==> src/rtl/im_arb.sv <==
// rtl/im_arb.sv - two-port round-robin arbiter in front of a single-port instruction memory.
// Optional misaligned-access flag is enabled with macro IM_ARB_ALIGN_CHK_EN.
module im_arb #(
    parameter int ADDR_W = 10,
    parameter int DATA_W = 32
) (
    input  logic              clk,
    input  logic              rst_n,
    input  logic              f_req,
    input  logic [ADDR_W-1:0] f_addr,
    output logic              f_gnt,
    output logic              f_valid,
    output logic [DATA_W-1:0] f_data,
    input  logic              d_req,
    input  logic [ADDR_W-1:0] d_addr,
    output logic              d_gnt,
    output logic              d_valid,
    output logic [DATA_W-1:0] d_data,
    output logic [ADDR_W-1:0] im_addr,
    input  logic [DATA_W-1:0] im_dout,
    output logic              err
);

    logic              last_gnt_q, last_gnt_d;
    logic              owner_q, owner_d;
    logic              a_vld_q, a_vld_d;
    logic [ADDR_W-1:0] im_addr_q, im_addr_d;
    logic              f_valid_q, f_valid_d;
    logic [DATA_W-1:0] f_data_q, f_data_d;
    logic              d_valid_q, d_valid_d;
    logic [DATA_W-1:0] d_data_q, d_data_d;
    logic              f_gnt_w, d_gnt_w, accept_w;
    logic [ADDR_W-1:0] gnt_addr_w;

    // Under contention the port that did not win last time is served.
    always_comb begin
        f_gnt_w    = rst_n & f_req & (~d_req | last_gnt_q);
        d_gnt_w    = rst_n & d_req & (~f_req | ~last_gnt_q);
        accept_w   = f_gnt_w | d_gnt_w;
        gnt_addr_w = d_gnt_w ? d_addr : f_addr;
    end

    assign f_gnt = f_gnt_w;
    assign d_gnt = d_gnt_w;

    always_comb begin
        last_gnt_d = accept_w ? d_gnt_w : last_gnt_q;
        owner_d    = accept_w ? d_gnt_w : owner_q;
        a_vld_d    = accept_w;
        im_addr_d  = accept_w ? gnt_addr_w : im_addr_q;
        f_valid_d  = a_vld_q & ~owner_q;
        d_valid_d  = a_vld_q & owner_q;
        f_data_d   = f_valid_d ? im_dout : f_data_q;
        d_data_d   = d_valid_d ? im_dout : d_data_q;
    end

    always_ff @(posedge clk or negedge rst_n) begin
        if (!rst_n) begin
            last_gnt_q <= 1'b1;
            owner_q    <= 1'b0;
            a_vld_q    <= 1'b0;
            im_addr_q  <= '0;
            f_valid_q  <= 1'b0;
            f_data_q   <= '0;
            d_valid_q  <= 1'b0;
            d_data_q   <= '0;
        end else begin
            last_gnt_q <= last_gnt_d;
            owner_q    <= owner_d;
            a_vld_q    <= a_vld_d;
            im_addr_q  <= im_addr_d;
            f_valid_q  <= f_valid_d;
            f_data_q   <= f_data_d;
            d_valid_q  <= d_valid_d;
            d_data_q   <= d_data_d;
        end
    end

    assign im_addr = im_addr_q;
    assign f_valid = f_valid_q;
    assign f_data  = f_data_q;
    assign d_valid = d_valid_q;
    assign d_data  = d_data_q;

`ifdef IM_ARB_ALIGN_CHK_EN
    // The misalignment bit travels alongside a_vld so err lines up with the valid pulse.
    logic mis_q, mis_d;
    logic err_q, err_d;

    always_comb begin
        mis_d = accept_w & (gnt_addr_w[1:0] != 2'b00);
        err_d = a_vld_q & mis_q;
    end

    always_ff @(posedge clk or negedge rst_n) begin
        if (!rst_n) begin
            mis_q <= 1'b0;
            err_q <= 1'b0;
        end else begin
            mis_q <= mis_d;
            err_q <= err_d;
        end
    end

    assign err = err_q;
`else
    assign err = 1'b0;
`endif

endmodule

==> config.mk <==
export PLATFORM = asap7
export DESIGN_NAME = im_arb
export DESIGN_NICKNAME = d
export VERILOG_FILES = /design/src/rtl/im_arb.sv
export SDC_FILE = /design/constraint.sdc
export NUM_CORES = 1
export LEC_CHECK = 0
export BUFFER_PORTS_ARGS = -buffer_cell BUFx4_ASAP7_75t_R
export CORE_MARGIN = 1.2
export CORE_UTILIZATION = 35
export CORNER = TC
export CTS_BUF_LIST = BUFx8_ASAP7_75t_R
export CTS_CLUSTER_SIZE = 12
export DETAILED_ROUTE_END_ITERATION = 6
export PLACE_DENSITY = 0.63
export SYNTH_ARGS = -nofsm -noshare
export SYNTH_HDL_FRONTEND = slang
export SYNTH_SLANG_ARGS = --single-unit
export TNS_END_PERCENT = 100
==> constraint.sdc <==
# times in ps, capacitances in fF
create_clock -name clk -period 210 [get_ports clk]
set_input_delay 21 -clock clk [delete_from_list [all_inputs] [get_ports clk]]
set_output_delay 21 -clock clk [all_outputs]
set_load 2 [all_outputs]
==> results of run 1 <==
## report_power, final
part / leakage [nW] / switching [mW] / internal [mW] / total (mW)
combinational: 37.6 / 0.284 / 0.344 / 0.628
clock: 3.04 / 0.160 / 0.186 / 0.346
sequential: 13.6 / 0.0658 / 0.548 / 0.614
total: 54.2 / 0.510 / 1.08 / 1.59
## per-layer routing
layer | share of wire [%] | GRT usage [%] | up-vias
M1 | - | - | 1589
M2 | 37 | 15.7 | 2218
M3 | 45 | 13.4 | 281
M4 | 13 | 3.60 | 70
M5 | 5.2 | 2.88 | 0
M6 | 0 | 0 | 0
M7 | 0 | 0 | -
## logic make-up after synthesis
kind of cell | count (synthesis)
and+or+nand+nor | 80
AOI/OAI and AO/OA | 89
buffers and inverters | 127
other | 2
DFF | 79
## final timing paths
check | to | slack, ps | cells past startpoint
setup / recovery | f_gnt | -2 | 3
hold / removal | im_addr[2]$_DFFE_PN0P_ | 7 | 3
setup reg to reg | d_data[24]$_DFFE_PN0P_ | 11 | 4
hold reg to reg | im_addr[8]$_DFFE_PN0P_ | 66 | 1
max in group asynchronous | f_data[9]$_DFFE_PN0P_ | 115 | 4
min in group clk | last_gnt_q$_DFFE_PN1P_ | 7 | 3
## synth_stat cells
cell / instances
BUFx4f: 1
NOR2x2: 1
AO21x1: 64
DFFASRHQNx1: 79
OR2x2: 2
AOI221x1: 10
BUFx3: 4
BUFx2: 15
OA21x2: 2
OA211x2: 10
TIEHIx1: 1
AND3x1: 41
INVx2: 1
AOI21x1: 1
NAND2x1: 3
BUFx6f: 2
BUFx12f: 3
INVx1: 101
AND2x2: 1
TIELOx1: 1
OAI21x1: 2
NOR2x1: 32
## metrics by stage
step	hold slack [ps]	setup WS [ps]	cells	setup TNS, ps	power, mW
after detailed placement	52.8	5.68	670	0	1.24
after global routing	5.18	-9.26	724	-10.8	1.65
after global placement	53.9	9.71	670	0	1.24
final	7.09	-2.34	724	-2.34	1.59
after CTS	5.98	-3.93	723	-3.93	1.60
after floorplan	-5.67	20.2	455	0	0.961
## final cells by class
class                   count  area share, %
multi-input cells         169           21.2
inverters                 102           5.77
clock inverters             5          0.488
clock buffers              11           2.48
tie cells                  80           4.51
well taps                  90           3.38
flip-flops and latches     79           38.6
repair buffers            188           23.6
## cells in the final DEF (no fill, tap or decap)
master,n
TIEHIx1,79
TIELOx1,1
BUFx3,16
BUFx2,33
AOI21x1,1
NOR2x1,32
AO21x1,64
OA211x2,10
OR2x2,2
OAI21x1,2
NAND2x1,3
DFFASRHQNx1,79
INVx6,1
AND3x1,41
BUFx10,1
AOI221x1,10
BUFx4f,2
BUFx4,131
BUFx6f,5
INVx1,101
OA21x2,2
INVx2,4
BUFx8,11
INVx4,1
AND2x2,1
NOR2x2,1
## state kept, by name (all words and copies together), names as in the netlist
name,flops
a_vld_q,1
d_data,32
d_valid,1
f_data,32
f_valid,1
im_addr,10
last_gnt_q,1
owner_q,1
## critical path, cell delays in order (launching register included)
cell and delay, ps:
DFFASRHQNx1 73, BUFx6f 27, AOI21x1 15, BUFx4f 22
## what timing repair did
action                                  4_1_cts  5_1_grt
gates cloned                                  0        0
hold buffers                                 33        0
pin swaps                                     2        1
resized for setup                             2        0
setup buffers                                 4        1
endpoints found under the setup margin        2        2
endpoints found under the hold margin        73        0
==> summary.txt, run 1 <==
Die
  – FP Rows: 45
  – Die area: 218 sq um
  – Starting density of the core: 35.8%
  – I/O pin cnt: 135
  – Core Box Area: 150 sq um
  – Chip Height: 14.8 microns
  – Die width: 14.8 microns

CTS
  – Root Buffer: BUFx8
  – Max Root-Sink Buffers: 2
  – Worst skew pair latency: 54 ps
  – H-tree depth: 3
  – CTS tree: done
  – Num CTS Buffers: 9
  – Clock transition at path regs: 17 ps
  – Clock Sinks: 79

Pwr
  – P_leak: 54.2 nW
  – Pwr dens: 20,500 nW/um^2
  – VDD IR max: 4800 uV

Run status
  – Status: finished with violations
  – Failing checks: negative setup slack

Synth
  – Synth top area share: 55.9%
  – Synthesized area per cell: 0.142 sq um
  – Largest cells by area after synthesis: DFFASRHQNx1, AO21x1, INVx1, AND3x1, NOR2x1
  – Post-Synthesis Cell Area: 53.6 sq um
  – Simple-gate share of the synthesized area: 13.2%
  – Post-synthesis xor/xnor area fraction: 0%
  – Post-synthesis sequential area ratio: 55.9%
  – Adder-cell share of the synthesized area: 0%
  – YS warnings: 1
  – Compound-cell area share of the yosys netlist: 17.5%
  – Largest family of logic cells by synthesized area: compound AO/OA/AOI/OAI gates
  – Yosys reg bits: 79
  – Area leader, netlist: DFFASRHQNx1
  – Synthesized instance count: 377
  – Unique masters post-synth: 22

Critical path
  – RR Startpoint: owner_q$_DFFE_PN0P_
  – Required @ worst endpoint: 189 ps
  – CP startpoint: last_gnt_q$_DFFE_PN1P_
  – Crit Path Max Fanout: 3
  – CP startpoint kind: flip-flop
  – Crit path DAT: 191 ps
  – CP Capture Type: output port
  – Setup Crit Path Kind: reg -> out

Timing
  – Finish-stage setup viols: 1
  – Final Max Tran Viols: 0
  – Worst-Margin Slew: 112 ps
  – Hold Fails Final Rpt: 0
  – RSZ-0062 raised after global routing: true
  – Peak Freq: 4710 MHz
  – Final worst clock skew: 2.77 ps
  – Max-slew headroom: 64.9%
  – Final min period: 212 ps
  – Final WS setup: -2.34 ps
  – Fin crit share: 101%

Layout
  – Final core area utilization: 51.9%
  – Syn-to-layout area delta: 44.9%
  – Fill count: 800
  – Proportion of layout cells with a drive suffix above 1: 34.9%
  – Register area: 29.9 sq um
  – Area of the multi-input gates: 16.4 sq um
  – Antenna fix cells: 0
  – Fin area: 77.6 sq um
  – Final net count: 685

Routing
  – Drt drc: 0
  – DR iter-0 viols: 142
  – Total number of vias: 4,158
  – Drt first pass iters: 4
  – M4 WL post-DR: 166 microns
  – Antenna Nets Post-Route: 0
  – Wirelength, routed: 1260 microns
  – M3 wire length: 562 microns
  – M2 WL: 463 microns
  – Avg Vias per Cell: 5.74
  – DR WL/cell: 1.74 microns

Place
  – Buffers on Ports: 133
  – Post-DP HPWL: 926 microns
  – GPL Wtd Cong: 0.547
  – Area post-placement: 72.4 sq um

Job
  – Maxcap violations: 0

Global routing
  – Largest net degree at the start of global routing: 55
  – Gr ovfl total: 0
  – Total Routing Usage GR: 7.22%
  – Vias in the first global route: 4,081
  – First-pass GRT wire length: 2010 microns

Worst hold path
  – Min-delay worst type: in -> async
Note: power is estimated with default switching activity, not from simulation.
==> run 2: changes to the inputs <==
--- a/config.mk
+++ b/config.mk
@@ -12,7 +12,7 @@
 export CTS_BUF_LIST = BUFx8_ASAP7_75t_R
 export CTS_CLUSTER_SIZE = 12
 export DETAILED_ROUTE_END_ITERATION = 6
-export PLACE_DENSITY = 0.63
+export PLACE_DENSITY = 0.7
 export SYNTH_ARGS = -nofsm -noshare
 export SYNTH_HDL_FRONTEND = slang
 export SYNTH_SLANG_ARGS = --single-unit
==> run 2 against run 1 <==
Compared with the run above: the flow now finishes without violations; sequential share of layout area grew 0.38 points; design area shrank 0.98%; clock-buffer cell count shrank 2; via count grew 1.8%; worst hold slack gained 0.73 ps; register-to-register slack lost 3 ps; largest power group unchanged.
==> summary.txt, run 2 (synthesized netlist as in run 1, its figures left out) <==
Place
  – Cells after DPL: 668 (-0.30%)
  – Area post-placement: 72.1 sq um (-0.48%)
  – Buffers on Ports: 133 (unchanged)
  – Post-DP HPWL: 932 microns (+0.55%)
  – GPL Wtd Cong: 0.546 (-0.31%)

Die
  – Chip Height: 14.8 microns (unchanged)
  – Core Box Area: 150 sq um (unchanged)
  – Die width: 14.8 microns (unchanged)
  – Die area: 218 sq um (unchanged)
  – I/O pin cnt: 135 (unchanged)
  – Starting density of the core: 35.8% (unchanged)
  – FP Rows: 45 (unchanged)

Global routing
  – Vias in the first global route: 4,064 (-0.42%)
  – Largest net degree at the start of global routing: 40 (-27%)
  – First-pass GRT wire length: 2000 microns (-0.20%)
  – Gr ovfl total: 0 (unchanged)
  – Total Routing Usage GR: 7.26% (+0.035 points)

Pwr
  – Pwr dens: 20,100 nW/um^2 (-1.8%)
  – P_leak: 53.1 nW (-2.2%)
  – VDD IR max: 4810 uV (+0.16%)

Timing
  – Final min period: 205 ps (-7.13 ps)
  – Max-slew headroom: 63.8% (-1.1 points)
  – Hold Fails Final Rpt: 0 (unchanged)
  – Peak Freq: 4870 MHz (+3.5%)
  – Fin crit share: 97.7% (-3.4 points)
  – Final Max Tran Viols: 0 (unchanged)
  – RSZ-0062 raised after global routing: true
  – Finish-stage setup viols: 0 (-1)
  – Worst-Margin Slew: 116 ps (+3.60 ps)
  – Hold WS: 7.82 ps (+0.728 ps)
  – Final worst clock skew: 2.94 ps (+0.161 ps)

Critical path
  – R2r setup slk: 7 ps (-3 ps)
  – Worst setup path end: f_gnt
  – CP Capture Type: output port
  – CP top delay family: flip-flops
  – Crit Path Max Fanout: 2 (-1)
  – RR Startpoint: owner_q$_DFFE_PN0P_
  – CP Cell Sequence: BUFx6f, AOI21x1, BUFx4f
  – Bufs and invs on worst path: 2 (unchanged)
  – Delay of the slowest critical-path stage: 68 ps (-5 ps)
  – FF-to-FF path depth: 3 (-1)
  – Slowest cell on the critical path: DFFASRHQNx1
  – Critical Path Stages: 3 (unchanged)
  – Reg-to-Reg End: f_data[5]$_DFFE_PN0P_
  – CP startpoint kind: flip-flop
  – Setup Crit Path Kind: reg -> out
  – CP startpoint: last_gnt_q$_DFFE_PN1P_
  – Crit path DAT: 184 ps (-7 ps)
  – Required @ worst endpoint: 189 ps (about the same)

Worst hold path
  – Min-delay worst type: in -> reg
  – Hold depth: 3

Layout
  – Fill count: 763 (-4.6%)
  – Commonest non-fill, non-tap cells in the layout: BUFx4, INVx1, DFFASRHQNx1, TIEHIx1, AO21x1
  – Syn-to-layout area delta: 43.5%
  – Commonest non-fill, non-tap cell in the layout: BUFx4
  – Non-filler instance count after layout: 720 (-0.55%)
  – Proportion of layout cells with a drive suffix above 1: 34.3% (-0.57 points)
  – Final net count: 682 (-0.44%)
  – Fin area: 76.9 sq um (-0.98%)
  – Antenna fix cells: 0 (unchanged)

CTS
  – H-tree depth: 3 (unchanged)
  – Worst skew pair latency: 53 ps (about the same)
  – Clock Sinks: 79 (unchanged)
  – Root Buffer: BUFx8
  – Max Root-Sink Buffers: 2 (unchanged)
  – Clock transition at path regs: 16 ps (about the same)
  – CTS tree: done
  – Num CTS Buffers: 9 (unchanged)

Routing
  – Wirelength, routed: 1290 microns (+2.1%)
  – Antenna Nets Post-Route: 0 (unchanged)
  – DR WL/cell: 1.78 microns (+2.7%)
  – Drt first pass iters: 2 (-2)
  – DR iter-0 viols: 75 (-47%)
  – Total number of vias: 4,233 (+1.8%)
  – Avg Vias per Cell: 5.88 (+2.4%)
  – Drt drc: 0 (unchanged)

Job
  – Maxcap violations: 0 (unchanged)

Run status
  – Status: completed
run 2: worst min path at each step:
stage | to | from | slack [ps]
after floorplan | last_gnt_q$_DFFE_PN1P_ | rst_n | -6
after global placement | d_data[22]$_DFFE_PN0P_ | im_dout[22] | 54
after detailed placement | d_data[11]$_DFFE_PN0P_ | rst_n | 50
after CTS | owner_q$_DFFE_PN0P_ | d_req | 4
after global routing | last_gnt_q$_DFFE_PN1P_ | f_req | 7
final | last_gnt_q$_DFFE_PN1P_ | f_req | 8
run 2: where the power goes:
part | total [mW] | switching [mW] | internal, mW
clock network | 0.306 | 0.153 | 0.153
registers | 0.612 | 0.0642 | 0.548
logic | 0.626 | 0.286 | 0.340
total | 1.54 | 0.504 | 1.04
run 2: repair_timing:
item,4_1_cts,5_1_grt
setup endpoints to repair,2,27
setup buffers,2,1
pin swaps,1,1
gates resized for setup,2,1
hold endpoints to repair,51,0
hold buffers,34,0
run 2: final cells by class:
cell class,instances,area [sq um],area share [%]
Sequential cell,79,29.9,39.0
Timing Repair Buffer,185,18.0,23.4
Multi-Input combinational cell,169,16.4,21.4
Inverter,102,4.48,5.82
Tie cell,80,3.50,4.55
Tap cell,90,2.62,3.41
Clock buffer,9,1.57,2.05
Clock inverter,6,0.350,0.455
run 2: worst reg2reg max path, stage delays in order (launching register included):
cell         delay (ps)
DFFASRHQNx1          79
BUFx4f               48
AND3x1               42
AO21x1               16
run 2: per-layer routing:
metal / GRT usage (%) / vias up / wire length (microns)
M5: 2.74 / 0 / 59
M7: 0 / - / 0
M3: 13.9 / 339 / 577
M2: 16.0 / 2241 / 477
M4: 3.00 / 71 / 171
M6: 0 / 0 / 0
M1: - / 1582 / -
run 2: per-stage QoR:
stage | power, mW | utilization, % | setup slack (ps) | setup TNS [ps]
global route | 1.60 | 51.4 | -0.605 | -0.605
CTS | 1.55 | 51.3 | 1.16 | 0
floorplan | 0.961 | - | 20.2 | 0
finish | 1.54 | 51.4 | 4.80 | 0
detailed placement | 1.24 | 48.2 | -6.74 | -55.4
global placement | 1.23 | 48.2 | -2.47 | -21.4
==> run 3: changes to the inputs <==
--- a/config.mk
+++ b/config.mk
@@ -12,7 +12,7 @@
 export CTS_BUF_LIST = BUFx8_ASAP7_75t_R
 export CTS_CLUSTER_SIZE = 12
 export DETAILED_ROUTE_END_ITERATION = 6
-export PLACE_DENSITY = 0.7
+export PLACE_DENSITY = 0.73
 export SYNTH_ARGS = -nofsm -noshare
 export SYNTH_HDL_FRONTEND = slang
 export SYNTH_SLANG_ARGS = --single-unit
==> constraint.sdc (replaced) <==
# times in ps, capacitances in fF
create_clock -name clk -period 170 [get_ports clk]
set_input_delay 17 -clock clk [delete_from_list [all_inputs] [get_ports clk]]
set_output_delay 17 -clock clk [all_outputs]
set_load 2 [all_outputs]
==> run 3 against run 2 <==
Compared with the run above: the flow now finishes with violations (negative setup slack); sequential power increased by 23%; critical path depth is 3 higher; clock-buffer cell count is 2 higher; via count rose by 13%; non-clock buffer count grew 103; register-to-register slack worse by 43 ps; critical path type is now reg -> reg.
==> summary.txt, run 3 (synthesized netlist as in run 1, its figures left out) <==
Global routing
  – First-pass GRT wire length: 2330 microns (+16%)
  – Largest net degree at the start of global routing: 40 (unchanged)
  – Total Routing Usage GR: 8.55% (+1.3 points)
  – Gr ovfl total: 0 (unchanged)
  – Vias in the first global route: 4,633 (+14%)

Critical path
  – FF-to-FF path depth: 6 (+3)
  – R2r setup slk: -36 ps (-43 ps)
  – Crit Path Max Fanout: 7 (+5)
  – Required @ worst endpoint: 218 ps (+29 ps)
  – Reg-to-Reg End: d_data[17]$_DFFE_PN0P_
  – RR Startpoint: owner_q$_DFFE_PN0P_
  – Setup Crit Path Kind: reg -> reg
  – Crit path DAT: 254 ps (+69 ps)
  – CP startpoint kind: flip-flop
  – CP Capture Type: flip-flop

Timing
  – RSZ-0062 raised after global routing: true
  – Hold Fails Final Rpt: 0 (unchanged)
  – Final WS setup: -35.9 ps (-40.7 ps)
  – Peak Freq: 4860 MHz
  – Finish-stage setup viols: 95 (+95)
  – Final min period: 206 ps
  – Max-slew headroom: 62.4% (-1.3 points)
  – Final Max Tran Viols: 0 (unchanged)
  – TNS Setup: -2200 ps (-2200 ps)
  – Fin crit share: 121%
  – Final worst clock skew: 2.20 ps (-0.736 ps)
  – Worst-Margin Slew: 120 ps (+4.30 ps)

CTS
  – Max Root-Sink Buffers: 2 (unchanged)
  – CTS tree: done
  – Clock transition at path regs: 16 ps (about the same)
  – Clock Sinks: 79 (unchanged)
  – H-tree depth: 3 (unchanged)
  – Num CTS Buffers: 9 (unchanged)
  – Root Buffer: BUFx8
  – Worst skew pair latency: 53 ps (about the same)

Layout
  – Commonest non-fill, non-tap cell in the layout: INVx1
  – Syn-to-layout area delta: 72.0%
  – Antenna fix cells: 0 (unchanged)
  – Commonest non-fill, non-tap cells in the layout: INVx1, BUFx3, DFFASRHQNx1, TIEHIx1, BUFx4f
  – Non-filler instance count after layout: 824 (+14%)
  – Final net count: 785 (+15%)
  – Proportion of layout cells with a drive suffix above 1: 48.9% (+15 points)

Routing
  – DR iter-0 viols: 99 (+32%)
  – Total number of vias: 4,794 (+13%)
  – DR WL/cell: 1.91 microns (+7.2%)
  – Wirelength, routed: 1580 microns (+23%)
  – Antenna Nets Post-Route: 0 (unchanged)
  – Drt drc: 0 (unchanged)
  – Drt first pass iters: 4 (+2)
  – Avg Vias per Cell: 5.82 (-1.0%)

Worst hold path
  – Min-delay worst type: in -> reg
  – Hold depth: 3 (unchanged)
  – Hold path start: f_req
  – Worst hold endpoint: last_gnt_q$_DFFE_PN1P_

Die
  – I/O pin cnt: 135 (unchanged)
  – Core Box Area: 150 sq um (unchanged)
  – Starting density of the core: 35.8% (unchanged)
  – Die width: 14.8 microns (unchanged)
  – FP Rows: 45 (unchanged)
  – Chip Height: 14.8 microns (unchanged)
  – Die area: 218 sq um (unchanged)

Pwr
  – Pwr Total: 2.36 mW (+53%)
  – Pwr dens: 25,600 nW/um^2 (+27%)
  – VDD IR max: 7430 uV (+54%)
  – P_leak: 75.1 nW (+41%)

Place
  – Buffers on Ports: 133 (unchanged)
  – GPL Wtd Cong: 0.548 (+0.33%)
  – Cells after DPL: 676 (+1.2%)
  – Post-DP HPWL: 964 microns (+3.5%)

Job
  – Maxcap violations: 0 (unchanged)

Run status
  – Failing checks: negative setup slack
  – Status: finished with violations
==> run 3: cell count changes in the layout (fill, tap and decap cells not counted), moves of 8 or more <==
cell     before  now
INVx2         5   13
NOR2x2        1   29
BUFx6f        5   30
INVx1       102   92
BUFx3        12   90
NOR2x1       32    4
BUFx4f        2   70
BUFx12f       0   10
BUFx4       132   55
==> run 3: power breakdown <==
| part | internal [mW] | switching, mW | total, mW | leakage [nW] |
|---|---|---|---|---|
| clock | 0.227 | 0.196 | 0.423 | 2.88 |
| sequential | 0.677 | 0.0757 | 0.752 | 13.6 |
| combinational | 0.686 | 0.495 | 1.18 | 58.6 |
==> run 3: area by class of cell <==
cell class                      instances  area, sq um
Tap cell                               90         2.62
Clock inverter                          5        0.292
Tie cell                               80         3.50
Multi-Input combinational cell        169         18.1
Sequential cell                        79         29.9
Timing Repair Buffer                  288         31.1
Clock buffer                           11         1.92
Fill cell                             651         57.5
Inverter                              102         4.67
==> run 3: worst max-delay path by stage <==
stage | endpoint | slack, ps | startpoint
floorplan | f_data[25]$_DFFE_PN0P_ | -13 | a_vld_q$_DFF_PN0_
global placement | f_data[30]$_DFFE_PN0P_ | -23 | owner_q$_DFFE_PN0P_
detailed placement | f_data[30]$_DFFE_PN0P_ | -29 | owner_q$_DFFE_PN0P_
CTS | f_gnt | -35 | last_gnt_q$_DFFE_PN1P_
global route | f_gnt | -41 | last_gnt_q$_DFFE_PN1P_
finish | d_data[17]$_DFFE_PN0P_ | -36 | owner_q$_DFFE_PN0P_
==> run 3: critical path: stages, from the launching register on <==
cell and delay (ps):
DFFASRHQNx1 70, BUFx6f 26, NOR2x2 18, BUFx6f 25
BUFx12f 23, NOR2x2 10, AO21x1 23
==> run 3: per-stage QoR <==
stage | hold slack [ps] | utilization [%] | setup slack (ps) | area, sq um
4_1_cts | 1.92 | 59.2 | -35.5 | 88.6
5_1_grt | 0.425 | 61.6 | -40.7 | 92.1
2_1_floorplan | -9.67 | - | -12.9 | 57.4
6_report | 3.83 | 61.6 | -35.9 | 92.1
3_5_place_dp | 40.5 | 49.2 | -28.7 | 73.5
3_3_place_gp | 40.4 | 49.2 | -22.6 | 73.5
==> run 3: layer usage <==
| metal | vias up | global-route usage (%) | wire, microns |
|---|---|---|---|
| M6 | 0 | 0 | 0 |
| M3 | 385 | 17.5 | 784 |
| M4 | 69 | 3.93 | 214 |
| M2 | 2551 | 17.6 | 515 |
| M5 | 0 | 2.76 | 62 |
| M7 | - | 0 | 0 |
| M1 | 1789 | - | - |
==> run 3: timing repair <==
action                                  in CTS  in global routing
resized for setup                          123                 48
endpoints found under the setup margin     138                154
pin swaps                                   37                 23
hold buffers                                33                  0
setup buffers                               61                 32
hold endpoints to repair                    45                  0
gates cloned                                10                  2
